==> src/rtl/pmu_ahb_initiator.sv <==
// Single-outstanding AHB initiator that turns local valid/ready register requests
// into AHB single word transfers and returns a one-cycle response strobe.
module pmu_ahb_initiator #(
  parameter int ADDR_WIDTH     = 32,
  parameter int DATA_WIDTH     = 32,
  parameter int TIMEOUT_CYCLES = 255
) (
  input  logic                  clk_i,
  input  logic                  rst_i,
  input  logic                  req_valid_i,
  output logic                  req_ready_o,
  input  logic                  req_write_i,
  input  logic [ADDR_WIDTH-1:0] req_addr_i,
  input  logic [DATA_WIDTH-1:0] req_wdata_i,
  output logic                  rsp_valid_o,
  output logic [DATA_WIDTH-1:0] rsp_rdata_o,
  output logic                  rsp_err_o,
  output logic                  rsp_timeout_o,
  output logic                  hsel_o,
  output logic [ADDR_WIDTH-1:0] haddr_o,
  output logic                  hwrite_o,
  output logic [1:0]            htrans_o,
  output logic [2:0]            hsize_o,
  output logic [2:0]            hburst_o,
  output logic [DATA_WIDTH-1:0] hwdata_o,
  input  logic                  hready_i,
  input  logic [1:0]            hresp_i,
  input  logic [DATA_WIDTH-1:0] hrdata_i
);

  localparam logic [1:0] ST_IDLE = 2'd0;
  localparam logic [1:0] ST_ADDR = 2'd1;
  localparam logic [1:0] ST_DATA = 2'd2;
  localparam logic [1:0] ST_RESP = 2'd3;

  localparam logic [1:0] HTRANS_IDLE   = 2'b00;
  localparam logic [1:0] HTRANS_NONSEQ = 2'b10;

  // Timeout fires on the TIMEOUT_CYCLES-th consecutive data-phase wait state.
  localparam logic [7:0] TIMEOUT_LAST = 8'(TIMEOUT_CYCLES - 1);

  logic [1:0]            state;
  logic                  wr_q;
  logic [DATA_WIDTH-1:0] wdata_q;
  logic [DATA_WIDTH-1:0] rdata_q;
  logic                  err_q;
  logic                  timeout_q;
  logic [7:0]            wait_cnt;

  always_ff @(posedge clk_i or posedge rst_i) begin
    if (rst_i) begin
      state     <= ST_IDLE;
      wr_q      <= 1'b0;
      wdata_q   <= '0;
      rdata_q   <= '0;
      err_q     <= 1'b0;
      timeout_q <= 1'b0;
      wait_cnt  <= '0;
      haddr_o   <= '0;
      hwrite_o  <= 1'b0;
      hwdata_o  <= '0;
    end else begin
      case (state)
        ST_IDLE: begin
          if (req_valid_i) begin
            wr_q      <= req_write_i;
            wdata_q   <= req_wdata_i;
            rdata_q   <= '0;
            timeout_q <= 1'b0;
            // Misaligned requests are answered locally without touching the bus.
            if (req_addr_i[1:0] != 2'b00) begin
              err_q <= 1'b1;
              state <= ST_RESP;
            end else begin
              err_q    <= 1'b0;
              haddr_o  <= req_addr_i;
              hwrite_o <= req_write_i;
              state    <= ST_ADDR;
            end
          end
        end
        ST_ADDR: begin
          if (hready_i) begin
            wait_cnt <= '0;
            if (wr_q) hwdata_o <= wdata_q;
            state <= ST_DATA;
          end
        end
        ST_DATA: begin
          if (hready_i) begin
            err_q   <= (hresp_i != 2'b00);
            rdata_q <= (!wr_q && hresp_i == 2'b00) ? hrdata_i : '0;
            state   <= ST_RESP;
          end else if (wait_cnt == TIMEOUT_LAST) begin
            err_q     <= 1'b1;
            timeout_q <= 1'b1;
            state     <= ST_RESP;
          end else begin
            wait_cnt <= wait_cnt + 8'd1;
          end
        end
        default: state <= ST_IDLE;
      endcase
    end
  end

  // Bus and response outputs decode only from registered state.
  assign req_ready_o   = (state == ST_IDLE);
  assign rsp_valid_o   = (state == ST_RESP);
  assign rsp_err_o     = rsp_valid_o & err_q;
  assign rsp_timeout_o = rsp_valid_o & timeout_q;
  assign rsp_rdata_o   = rsp_valid_o ? rdata_q : '0;
  assign hsel_o        = (state == ST_ADDR);
  assign htrans_o      = (state == ST_ADDR) ? HTRANS_NONSEQ : HTRANS_IDLE;
  assign hsize_o       = 3'b010;
  assign hburst_o      = 3'b000;

endmodule

==> config.mk <==
export PLATFORM = ihp-sg13g2
export DESIGN_NAME = pmu_ahb_initiator
export DESIGN_NICKNAME = d
export VERILOG_FILES = /design/src/rtl/pmu_ahb_initiator.sv
export SDC_FILE = /design/constraint.sdc
export NUM_CORES = 1
export LEC_CHECK = 0
export ABC_AREA = 0
export BUFFER_PORTS_ARGS = -buffer_cell sg13g2_buf_4
export CAP_MARGIN = 20
export CORE_MARGIN = 17
export CORE_UTILIZATION = 50
export CTS_CLUSTER_DIAMETER = 40
export DETAILED_ROUTE_END_ITERATION = 16
export GPL_TIMING_DRIVEN = 0
export PLACE_DENSITY = 0.8
export SLEW_MARGIN = 20
export SYNTH_ARGS = -nofsm -noshare
export SYNTH_HDL_FRONTEND = slang
export SYNTH_SLANG_ARGS = --single-unit
==> constraint.sdc <==
create_clock -name clk_i -period 4.7 [get_ports clk_i]
set_clock_uncertainty 0.2 [all_clocks]
set_input_delay 1.41 -clock clk_i [delete_from_list [all_inputs] [get_ports clk_i]]
set_output_delay 1.41 -clock clk_i [all_outputs]
set_load 0.05 [all_outputs]
==> flow_summary.json, run 1 <==
{
  "grt_pass1_vias": 4777,
  "p_leak_nw": 498,
  "syn_area_per_cell_sq_um": 24.6,
  "p_comb_frac": 0.281,
  "power_frac_clock": 0.265,
  "hold_ws_ns": 0.0842,
  "drcViolationCount": 0,
  "internal_power_mw": 4.01,
  "start_util": 0.520,
  "dieArea_sq_um": 33300,
  "nNetsFinal": 858,
  "drtPass1Iterations": 4,
  "grt.overflow.total": 0,
  "gp_congestion": 0.572,
  "ant_nets": 0,
  "swShare": 0.263,
  "vias_per_cell": 5.53,
  "timing.fmax_mhz": 309,
  "clkTransAtPathRegs_ns": 0.03,
  "cts_sinks": 142,
  "route.vias.total": 4243,
  "power_frac_seq": 0.454,
  "area_growth_pct": 44.6,
  "tap_cells": 0,
  "synth-seq-area-share": 0.630,
  "grt_max_degree": 17,
  "cp-end-kind": "primary output",
  "cts-resized-gates": 0,
  "rows": 38,
  "yosys.area.top_type": "dfrbpq_1",
  "violations": "max-fanout violations",
  "drv_cap": 0,
  "reg2reg_depth": 9,
  "reg2reg_slack_ns": 2.84,
  "ys_top_cells_by_area": "dfrbpq_1, mux2_1, a21o_1",
  "yosysWarnings": 1,
  "layout.cells.most_common_list": "buf_4, dfrbpq_1, mux2_1, buf_1, buf_8",
  "r2r_end": "hwdata_o[7]",
  "wl_per_cell_microns": 30.2,
  "synth.cell_area_sq_um": 11000,
  "drv_fanout": 1,
  "synth_top_area_share": 0.630,
  "layout_commonest_cell": "buf_4",
  "io_pins": 213,
  "numCtsBuffers": 49,
  "worstMarginPinSlew_ns": 0.321,
  "slew_viol_final": 0,
  "nFillCells": 840,
  "grt_pass1_wl_microns": 35500,
  "ys_ff_latch": 142,
  "fp.dieH_microns": 183,
  "htree_levels": 5,
  "finalHoldViolations": 0,
  "cp_max_fo": 8,
  "cts-root-buf": "buf_8",
  "postCtsSetupBuffers": 0,
  "min-delay-start": "haddr_o[0]",
  "layout-drive-gt1-share": 0.364,
  "cp_data_required_time_ns": 3.09,
  "post-dp-hpwl_microns": 18300,
  "drt_iter0_drc": 266,
  "power_density_nw_per_um2": 341,
  "min_period_ns": 3.24,
  "min_to": "haddr_o[0]",
  "synthDistinctLibCells": 32,
  "ir_drop_v": 0.00386,
  "fin_crit_sh": 0.690,
  "cts_tree": "built",
  "hold_buffers": 0,
  "antennaDiodeCount": 0,
  "clock_latency_ns": 0.36,
  "clockBufferDepth": 3,
  "die_w_microns": 183,
  "netSwitchingPower_mw": 1.43,
  "hold_path_class": "reg -> reg",
  "critPathKind": "reg -> out",
  "grt_util_all_layers": 0.0942,
  "io_buffers": 205,
  "worstPathArrival_ns": 1.63,
  "core_sq_um": 21200,
  "status": "finished, violations left",
  "drt_wl_total_microns": 23200,
  "cp-start-kind": "flip-flop",
  "setup_viol": 0,
  "antenna_found_initial": 0,
  "slew_headroom": 0.872,
  "syn_inst": 448,
  "rr_startpoint": "state[1]",
  "rsz0062_at_grt": "false",
  "setup_tns_ns": 0,
  "whs_path_depth": 1
}
-- Yosys cell counts (all sizes together) --
master	instances
tiehi	1
nand2b	4
and3	2
and2	40
mux2	97
buf	37
nor3	4
a221oi	6
nor2b	34
o21ai	6
tielo	1
dfrbpq	142
inv	5
nor2	10
nand4	2
or3	2
a22oi	1
a21oi	9
and4	3
a21o	33
nand2	9
-- through the flow --
step / util / total power, mW / cell area [sq um] / setup slack, ns / instances
2_1_floorplan: - / 3.43 / 11100 / 0.460 / 453
3_3_place_gp: 0.661 / 3.96 / 14000 / -0.359 / 658
3_5_place_dp: 0.677 / 4.02 / 14400 / 1.67 / 704
4_1_cts: 0.752 / 5.47 / 16000 / 1.44 / 767
5_1_grt: 0.752 / 5.64 / 16000 / 1.32 / 767
6_report: 0.752 / 5.44 / 16000 / 1.46 / 767
-- how the worst max path moves through the flow --
| stage | start | endpoint | cells past startpoint |
|---|---|---|---|
| CTS | state[0] | rsp_rdata_o[26] | 8 |
| global route | state[0] | rsp_rdata_o[26] | 8 |
| detailed placement | hready_i | hwdata_o[12] | 8 |
| global placement | rst_i | rdata_q[13] | 2 |
| finish | state[0] | rsp_rdata_o[26] | 8 |
| floorplan | rst_i | err_q | 1 |
-- state kept, by name, indices dropped and copies added (netlist names) --
signal / count
wr_q: 1
wait_cnt: 8
rdata_q: 32
hwrite_o: 1
haddr_o: 32
timeout_q: 1
err_q: 1
wdata_q: 32
state: 2
hwdata_o: 32
-- cell type report --
cell class                      count  area, sq um  area share
Tie cell                            7         50.8     0.00318
Sequential cell                   142         6960       0.436
Buffer                             37          584      0.0366
Inverter                            5         41.7     0.00261
Timing Repair Buffer              251         3310       0.207
Clock buffer                       49         1500      0.0942
Clock inverter                     14         76.2     0.00477
Multi-Input combinational cell    262         3440       0.215
-- critical path: stages (launching register included) --
cell	delay (ns)
dfrbpq_1	0.23
inv_2	0.05
buf_1	0.15
nor2_1	0.08
buf_1	0.17
buf_1	0.15
buf_1	0.18
and2_1	0.14
buf_4	0.13
-- power groups by stage --
stage / Sequential (mW) / Combinational (mW) / Clock [mW]
after floorplan: 2.85 / 0.581 / 0
after global placement: 2.48 / 1.48 / 0
after detailed placement: 2.48 / 1.54 / 0
after CTS: 2.47 / 1.55 / 1.45
after global routing: 2.51 / 1.62 / 1.52
final: 2.47 / 1.53 / 1.44
-- kinds of logic (layout without fill, tap and decap cells) --
group                  after synthesis  in the layout  share of synthesized area
DFF                                142            142                      0.630
muxes                               97             97                      0.160
buffers and inverters               42            356                     0.0567
other                                2              7                    0.00132
AOI/OAI and AO/OA                   55             55                     0.0597
and+or+nand+nor                    110            110                     0.0918
-- per-layer routing --
metal | global-route usage | wire [microns] | vias to the layer above
Metal1 | - | - | 2268
Metal4 | 0 | 154 | 0
Metal2 | 0.247 | 13000 | 1945
Metal5 | 0 | 0 | -
Metal3 | 0.142 | 9990 | 30
Power figures use the tool's default switching activity.
==> inputs of run 2 (changes only) <==
Settings changed: ABC_AREA 0 to 1.
Clock period 4.7 ns to 3.2 ns, I/O delays scaled along.
==> run 2 against run 1 <==
Net effect: the run still ends with max-fanout violations unresolved; routed wire length is 14% higher; critical endpoint is now rsp_rdata_o[5]; count of clock-buffer cells in the layout stayed put; clock power is 47% higher; die area is 0.54% lower; sequential share of layout area is 0.064 points lower; via count is 21% higher; final area is 0.15% higher; combinational power is 45% higher; register-to-register slack worse by 1.4 ns.
==> flow_summary.json, run 2 <==
{
  "status": "finished, violations left",
  "violations": "max-fanout violations",
  "synth_common_cells": "dfrbpq_1, inv_1, nor2_1, o21ai_1, nand2_1",
  "core_sq_um": 21200,
  "crit_path_start": "state[1]",
  "critPathKind": "reg -> out",
  "layout.cells.most_common_list": "buf_4, dfrbpq_1, inv_1, buf_1",
  "hold_buffers": 0,
  "layout_setup_ws_ns": 0.583,
  "grt_pass1_wl_microns": 40500,
  "layout_commonest_cell": "buf_4",
  "cp-start-kind": "flip-flop",
  "numCtsBuffers": 49,
  "grt_util_all_layers": 0.108,
  "drtPass1Iterations": 4,
  "clkTransAtPathRegs_ns": 0.03,
  "grt_pass1_vias": 5548,
  "rows": 38,
  "ys_ff_latch": 142,
  "postCtsSetupBuffers": 0,
  "cts_tree": "built",
  "nNetsFinal": 1017,
  "ir_drop_v": 0.00663,
  "worstMarginPinSlew_ns": 0.412,
  "cp_data_required_time_ns": 2.04,
  "slew_headroom": 0.836,
  "clockBufferDepth": 3,
  "layout.cells.non_filler": 926,
  "area_growth_pct": 45.8,
  "p_leak_nw": 486,
  "hold_path_class": "reg -> reg",
  "tap_cells": 0,
  "io_pins": 213,
  "htree_levels": 5,
  "yosysWarnings": 1,
  "placed_cells": 863,
  "antenna_found_initial": 0,
  "cts-root-buf": "buf_8",
  "syn_inst": 594,
  "fin_crit_sh": 0.818,
  "synth.cell_area_sq_um": 11000,
  "ant_nets": 0,
  "post-dp-hpwl_microns": 21100,
  "min_period_ns": 2.62,
  "dp_slack_ns": 0.749,
  "drv_fanout": 1,
  "synth-seq-area-share": 0.635,
  "timing.fmax_mhz": 382,
  "worstPathArrival_ns": 1.46,
  "route.vias.total": 5155,
  "wl_per_cell_microns": 28.6,
  "grt.overflow.total": 0,
  "ys_top_cells_by_area": "dfrbpq_1, o21ai_1, mux2_1",
  "cp_max_fo": 8,
  "yosys.area.top_type": "dfrbpq_1",
  "rr_startpoint": "state[0]",
  "power_density_nw_per_um2": 491,
  "cp-end-kind": "primary output",
  "grt_max_degree": 17,
  "synth_top_area_share": 0.635,
  "synth_flop_cell": "dfrbpq_1",
  "setup_tns_ns": 0,
  "clock_latency_ns": 0.37,
  "cts_sinks": 142,
  "fp.dieH_microns": 182,
  "io_buffers": 205,
  "dieArea_sq_um": 33100,
  "rsz0062_at_grt": "false",
  "die_w_microns": 182,
  "gp_congestion": 0.552,
  "drt_wl_total_microns": 26500,
  "setup_viol": 0,
  "slew_viol_final": 0,
  "synthDistinctLibCells": 23,
  "antennaDiodeCount": 0,
  "synth.most_common_cell": "dfrbpq_1",
  "vias_per_cell": 5.57,
  "syn_area_per_cell_sq_um": 18.5,
  "start_util": 0.518,
  "min-delay-start": "haddr_o[1]",
  "cts-resized-gates": 0,
  "nFillCells": 836,
  "layout-drive-gt1-share": 0.306,
  "drcViolationCount": 0,
  "finalHoldViolations": 0,
  "drt_iter0_drc": 290,
  "drv_cap": 0
}
[run 2: cell types whose count changed in the layout (fill, tap and decap cells not counted), sizes merged, moves of 16 or more]
cell / previous run / this run
a21oi: 9 / 39
nand3: 0 / 46
buf: 337 / 353
inv: 19 / 96
o21ai: 6 / 71
nand2: 9 / 55
nor2: 10 / 71
nor2b: 34 / 3
and2: 40 / 0
a21o: 33 / 1
mux2: 97 / 34
[run 2: report_power, final]
group	internal, mW	total, mW	switching (mW)
sequential	3.29	3.51	0.212
combinational	0.825	2.22	1.40
clock	1.49	2.12	0.631
[run 2: area by class of cell]
class                      count  area (sq um)  area share
clock inverter                14          76.2     0.00477
multi-input combinational    328          3080       0.193
timing repair buffer         264          3400       0.213
clock buffer                  49          1500      0.0941
tie                            7          50.8     0.00318
sequential                   142          6960       0.435
buffer                        40           450      0.0282
inverter                      82           459      0.0287
[run 2: final timing paths]
check / depth (start not counted) / slack (ns) / end
setup / recovery: 7 / 0.58 / rsp_rdata_o[5]
hold / removal: 1 / 0.09 / haddr_o[1]
setup reg to reg: 11 / 1.42 / rdata_q[18]
min in group asynchronous: 4 / 0.89 / haddr_o[20]
max in group asynchronous: 6 / 1.31 / wdata_q[28]
hold reg to reg: 1 / 0.09 / haddr_o[1]
[run 2: logic make-up (layout without fill, tap and decap cells)]
kind of cell	after synthesis	after routing	share of synthesized area
flops	142	142	0.635
buf+inv	122	449	0.0828
compound gates	111	111	0.0922
other cells	2	7	0.00132
mux	34	34	0.0563
simple gates	183	183	0.133
[run 2: critical path, stage by stage, from the launching register on]
cell      delay (ns)
dfrbpq_1        0.21
nand2_1         0.06
buf_1           0.08
buf_1           0.16
buf_1           0.13
buf_1           0.15
nor2_1          0.12
buf_4           0.17
[run 2: layer usage]
layer	track usage	wire, microns	up-vias
Metal1	-	-	2670
Metal2	0.277	14300	2384
Metal3	0.165	11500	99
Metal4	0.00338	636	2
Metal5	0	7	-
[run 2: through the flow]
| stage | total power, mW | utilization | hold WS (ns) | cell area (sq um) |
|---|---|---|---|---|
| finish | 7.85 | 0.755 | 0.0857 | 16000 |
| global route | 8.15 | 0.755 | 0.0942 | 16000 |
| CTS | 7.89 | 0.755 | 0.0856 | 16000 |
| detailed placement | 5.75 | 0.680 | 0.0767 | 14400 |
| global placement | 5.60 | 0.660 | 0.0700 | 14000 |
| floorplan | 4.81 | - | 0.0653 | 11000 |
==> inputs of run 3 (changes only) <==
Settings changed: CORE_UTILIZATION 50 to 46, PLACE_DENSITY 0.8 to 0.77.
Clock period 3.2 ns to 2.3 ns, I/O delays scaled along.
==> run 3 against run 2 <==
Net effect: worst hold slack got worse by 0.0053 ns; sequential share of layout area fell by 0.18 points; final cell count fell by 0.11%; non-clock buffer count fell by 1; global-route usage fell by 0.94 points; worst setup slack got worse by 0.52 ns; the run still ends with max-fanout violations unresolved; routed wire length fell by 2.6%; sequential power rose by 39%.
==> flow_summary.json, run 3 (synthesis gave the netlist of run 2 again) <==
{
  "p_total_mw": 10.9,
  "worstPathArrival_ns": 1.35,
  "io_buffers": 205,
  "io_pins": 213,
  "core_sq_um": 23300,
  "dr_wl_metal3_microns": 11700,
  "numCtsBuffers": 49,
  "clkTransAtPathRegs_ns": 0.03,
  "seqCellArea_sq_um": 6960,
  "clockBufferDepth": 3,
  "slew_headroom": 0.830,
  "cts-root-buf": "buf_8",
  "slowest_stage": "dfrbpq_1",
  "grt_pass1_wl_microns": 39800,
  "grt_util_all_layers": 0.0984,
  "antenna_found_initial": 0,
  "grt_max_degree": 17,
  "cp_max_fo": 8,
  "drtPass1Iterations": 4,
  "rr_startpoint": "state[0]",
  "worstMarginPinSlew_ns": 0.426,
  "placed_area_sq_um": 14400,
  "path_cells": "nand2_1 > buf_1 > buf_2 > buf_1 > buf_2 > nor2_1 > buf_4",
  "power_density_nw_per_um2": 681,
  "rsz0062_at_grt": "true",
  "cp-start-kind": "flip-flop",
  "htree_levels": 5,
  "cp-end-kind": "primary output",
  "start_util": 0.470,
  "fin_crit_sh": 0.972,
  "ant_nets": 0,
  "die_w_microns": 188,
  "top_layer_used": "Metal5",
  "dieArea_sq_um": 35500,
  "min_to": "haddr_o[0]",
  "critPathKind": "reg -> out",
  "layout-drive-gt1-share": 0.312,
  "min-delay-start": "haddr_o[0]",
  "layout_commonest_cell": "buf_4",
  "layout.cells.most_common_list": "buf_4, dfrbpq_1, inv_1, o21ai_1, buf_1",
  "rows": 40,
  "route.vias.total": 5114,
  "antennaDiodeCount": 0,
  "metal2Wirelength_microns": 13600,
  "timing.fmax_mhz": 447,
  "grt_pass1_vias": 5538,
  "grt.overflow.total": 0,
  "drcViolationCount": 0,
  "violations": "max-fanout violations",
  "min_period_ns": 2.24,
  "status": "finished, violations left",
  "gp_congestion": 0.572,
  "drv_cap": 0,
  "fp.dieH_microns": 188,
  "multi_input_area_sq_um": 3090,
  "hold_path_class": "reg -> reg",
  "finalHoldViolations": 0,
  "layout.cells.non_filler": 925,
  "setup_viol": 0,
  "tap_cells": 0,
  "drv_fanout": 1,
  "area_growth_pct": 46.4,
  "postCtsSetupBuffers": 0,
  "cts_sinks": 142,
  "post-dp-hpwl_microns": 20600,
  "slew_viol_final": 0,
  "drt_wl_total_microns": 25800,
  "r2r_end": "rdata_q[17]",
  "final_cell_area_sq_um": 16100,
  "max_stage_delay_ns": 0.21,
  "wl_per_cell_microns": 27.9,
  "placed_cells": 862,
  "clock_latency_ns": 0.36,
  "wl_metal4_microns": 474,
  "drt_iter0_drc": 315,
  "nFillCells": 1008,
  "cp_data_required_time_ns": 1.41,
  "p_leak_nw": 615,
  "whs_path_depth": 1,
  "reg2reg_depth": 11,
  "ir_drop_v": 0.00855,
  "nNetsFinal": 1016,
  "vias_per_cell": 5.53,
  "reg2reg_slack_ns": 0.59,
  "cts_tree": "built"
}
[run 3: report_power, final]
part           total (mW)  internal (mW)  switching, mW
sequential           4.87           4.58          0.291
combinational        3.09           1.17           1.93
clock                2.97           2.08          0.894
[run 3: layout make-up]
| class | count | share of cell area |
|---|---|---|
| plain buffers | 40 | 0.0280 |
| clock buffers | 49 | 0.0937 |
| clock inverters | 14 | 0.00475 |
| inverters | 82 | 0.0288 |
| multi-input cells | 328 | 0.193 |
| flip-flops and latches | 142 | 0.433 |
| tie cells | 7 | 0.00317 |
| repair buffers | 263 | 0.216 |
[run 3: repair_timing]
action,4_1_cts,5_1_grt
endpoints found under the setup margin,23,24
hold buffers,0,0
gates resized for setup,1,12
[run 3: routing by layer]
metal	global-route usage	up-vias
Metal1	-	2671
Metal5	0	-
Metal3	0.159	92
Metal4	0.00263	2
Metal2	0.241	2349
[run 3: critical path: cells and delay by family (launching register included)]
kind | cells | cell delay, ns
flip-flops | 1 | 0.21
buffers and inverters | 5 | 0.61
AND/OR/NAND/NOR | 2 | 0.16
[run 3: worst max-delay path by stage]
stage	startpoint	to	slack (ns)
after floorplan	state[0]	htrans_o[1]	0.49
after global placement	rst_i	hwdata_o[6]	0.28
after detailed placement	rst_i	rdata_q[24]	0.17
after CTS	state[1]	rsp_rdata_o[30]	0.004
after global routing	state[1]	rsp_rdata_o[11]	-0.004
final	state[1]	rsp_rdata_o[9]	0.06
[run 3: through the flow]
stage	util	TNS, ns	hold WS (ns)	worst slack (ns)
detailed placement	0.618	0	0.0721	0.166
finish	0.689	0	0.0804	0.0647
floorplan	-	0	0.0653	0.487
global placement	0.600	0	0.0693	0.278
global route	0.689	-0.00896	0.0843	-0.00398
CTS	0.686	0	0.0818	0.00377
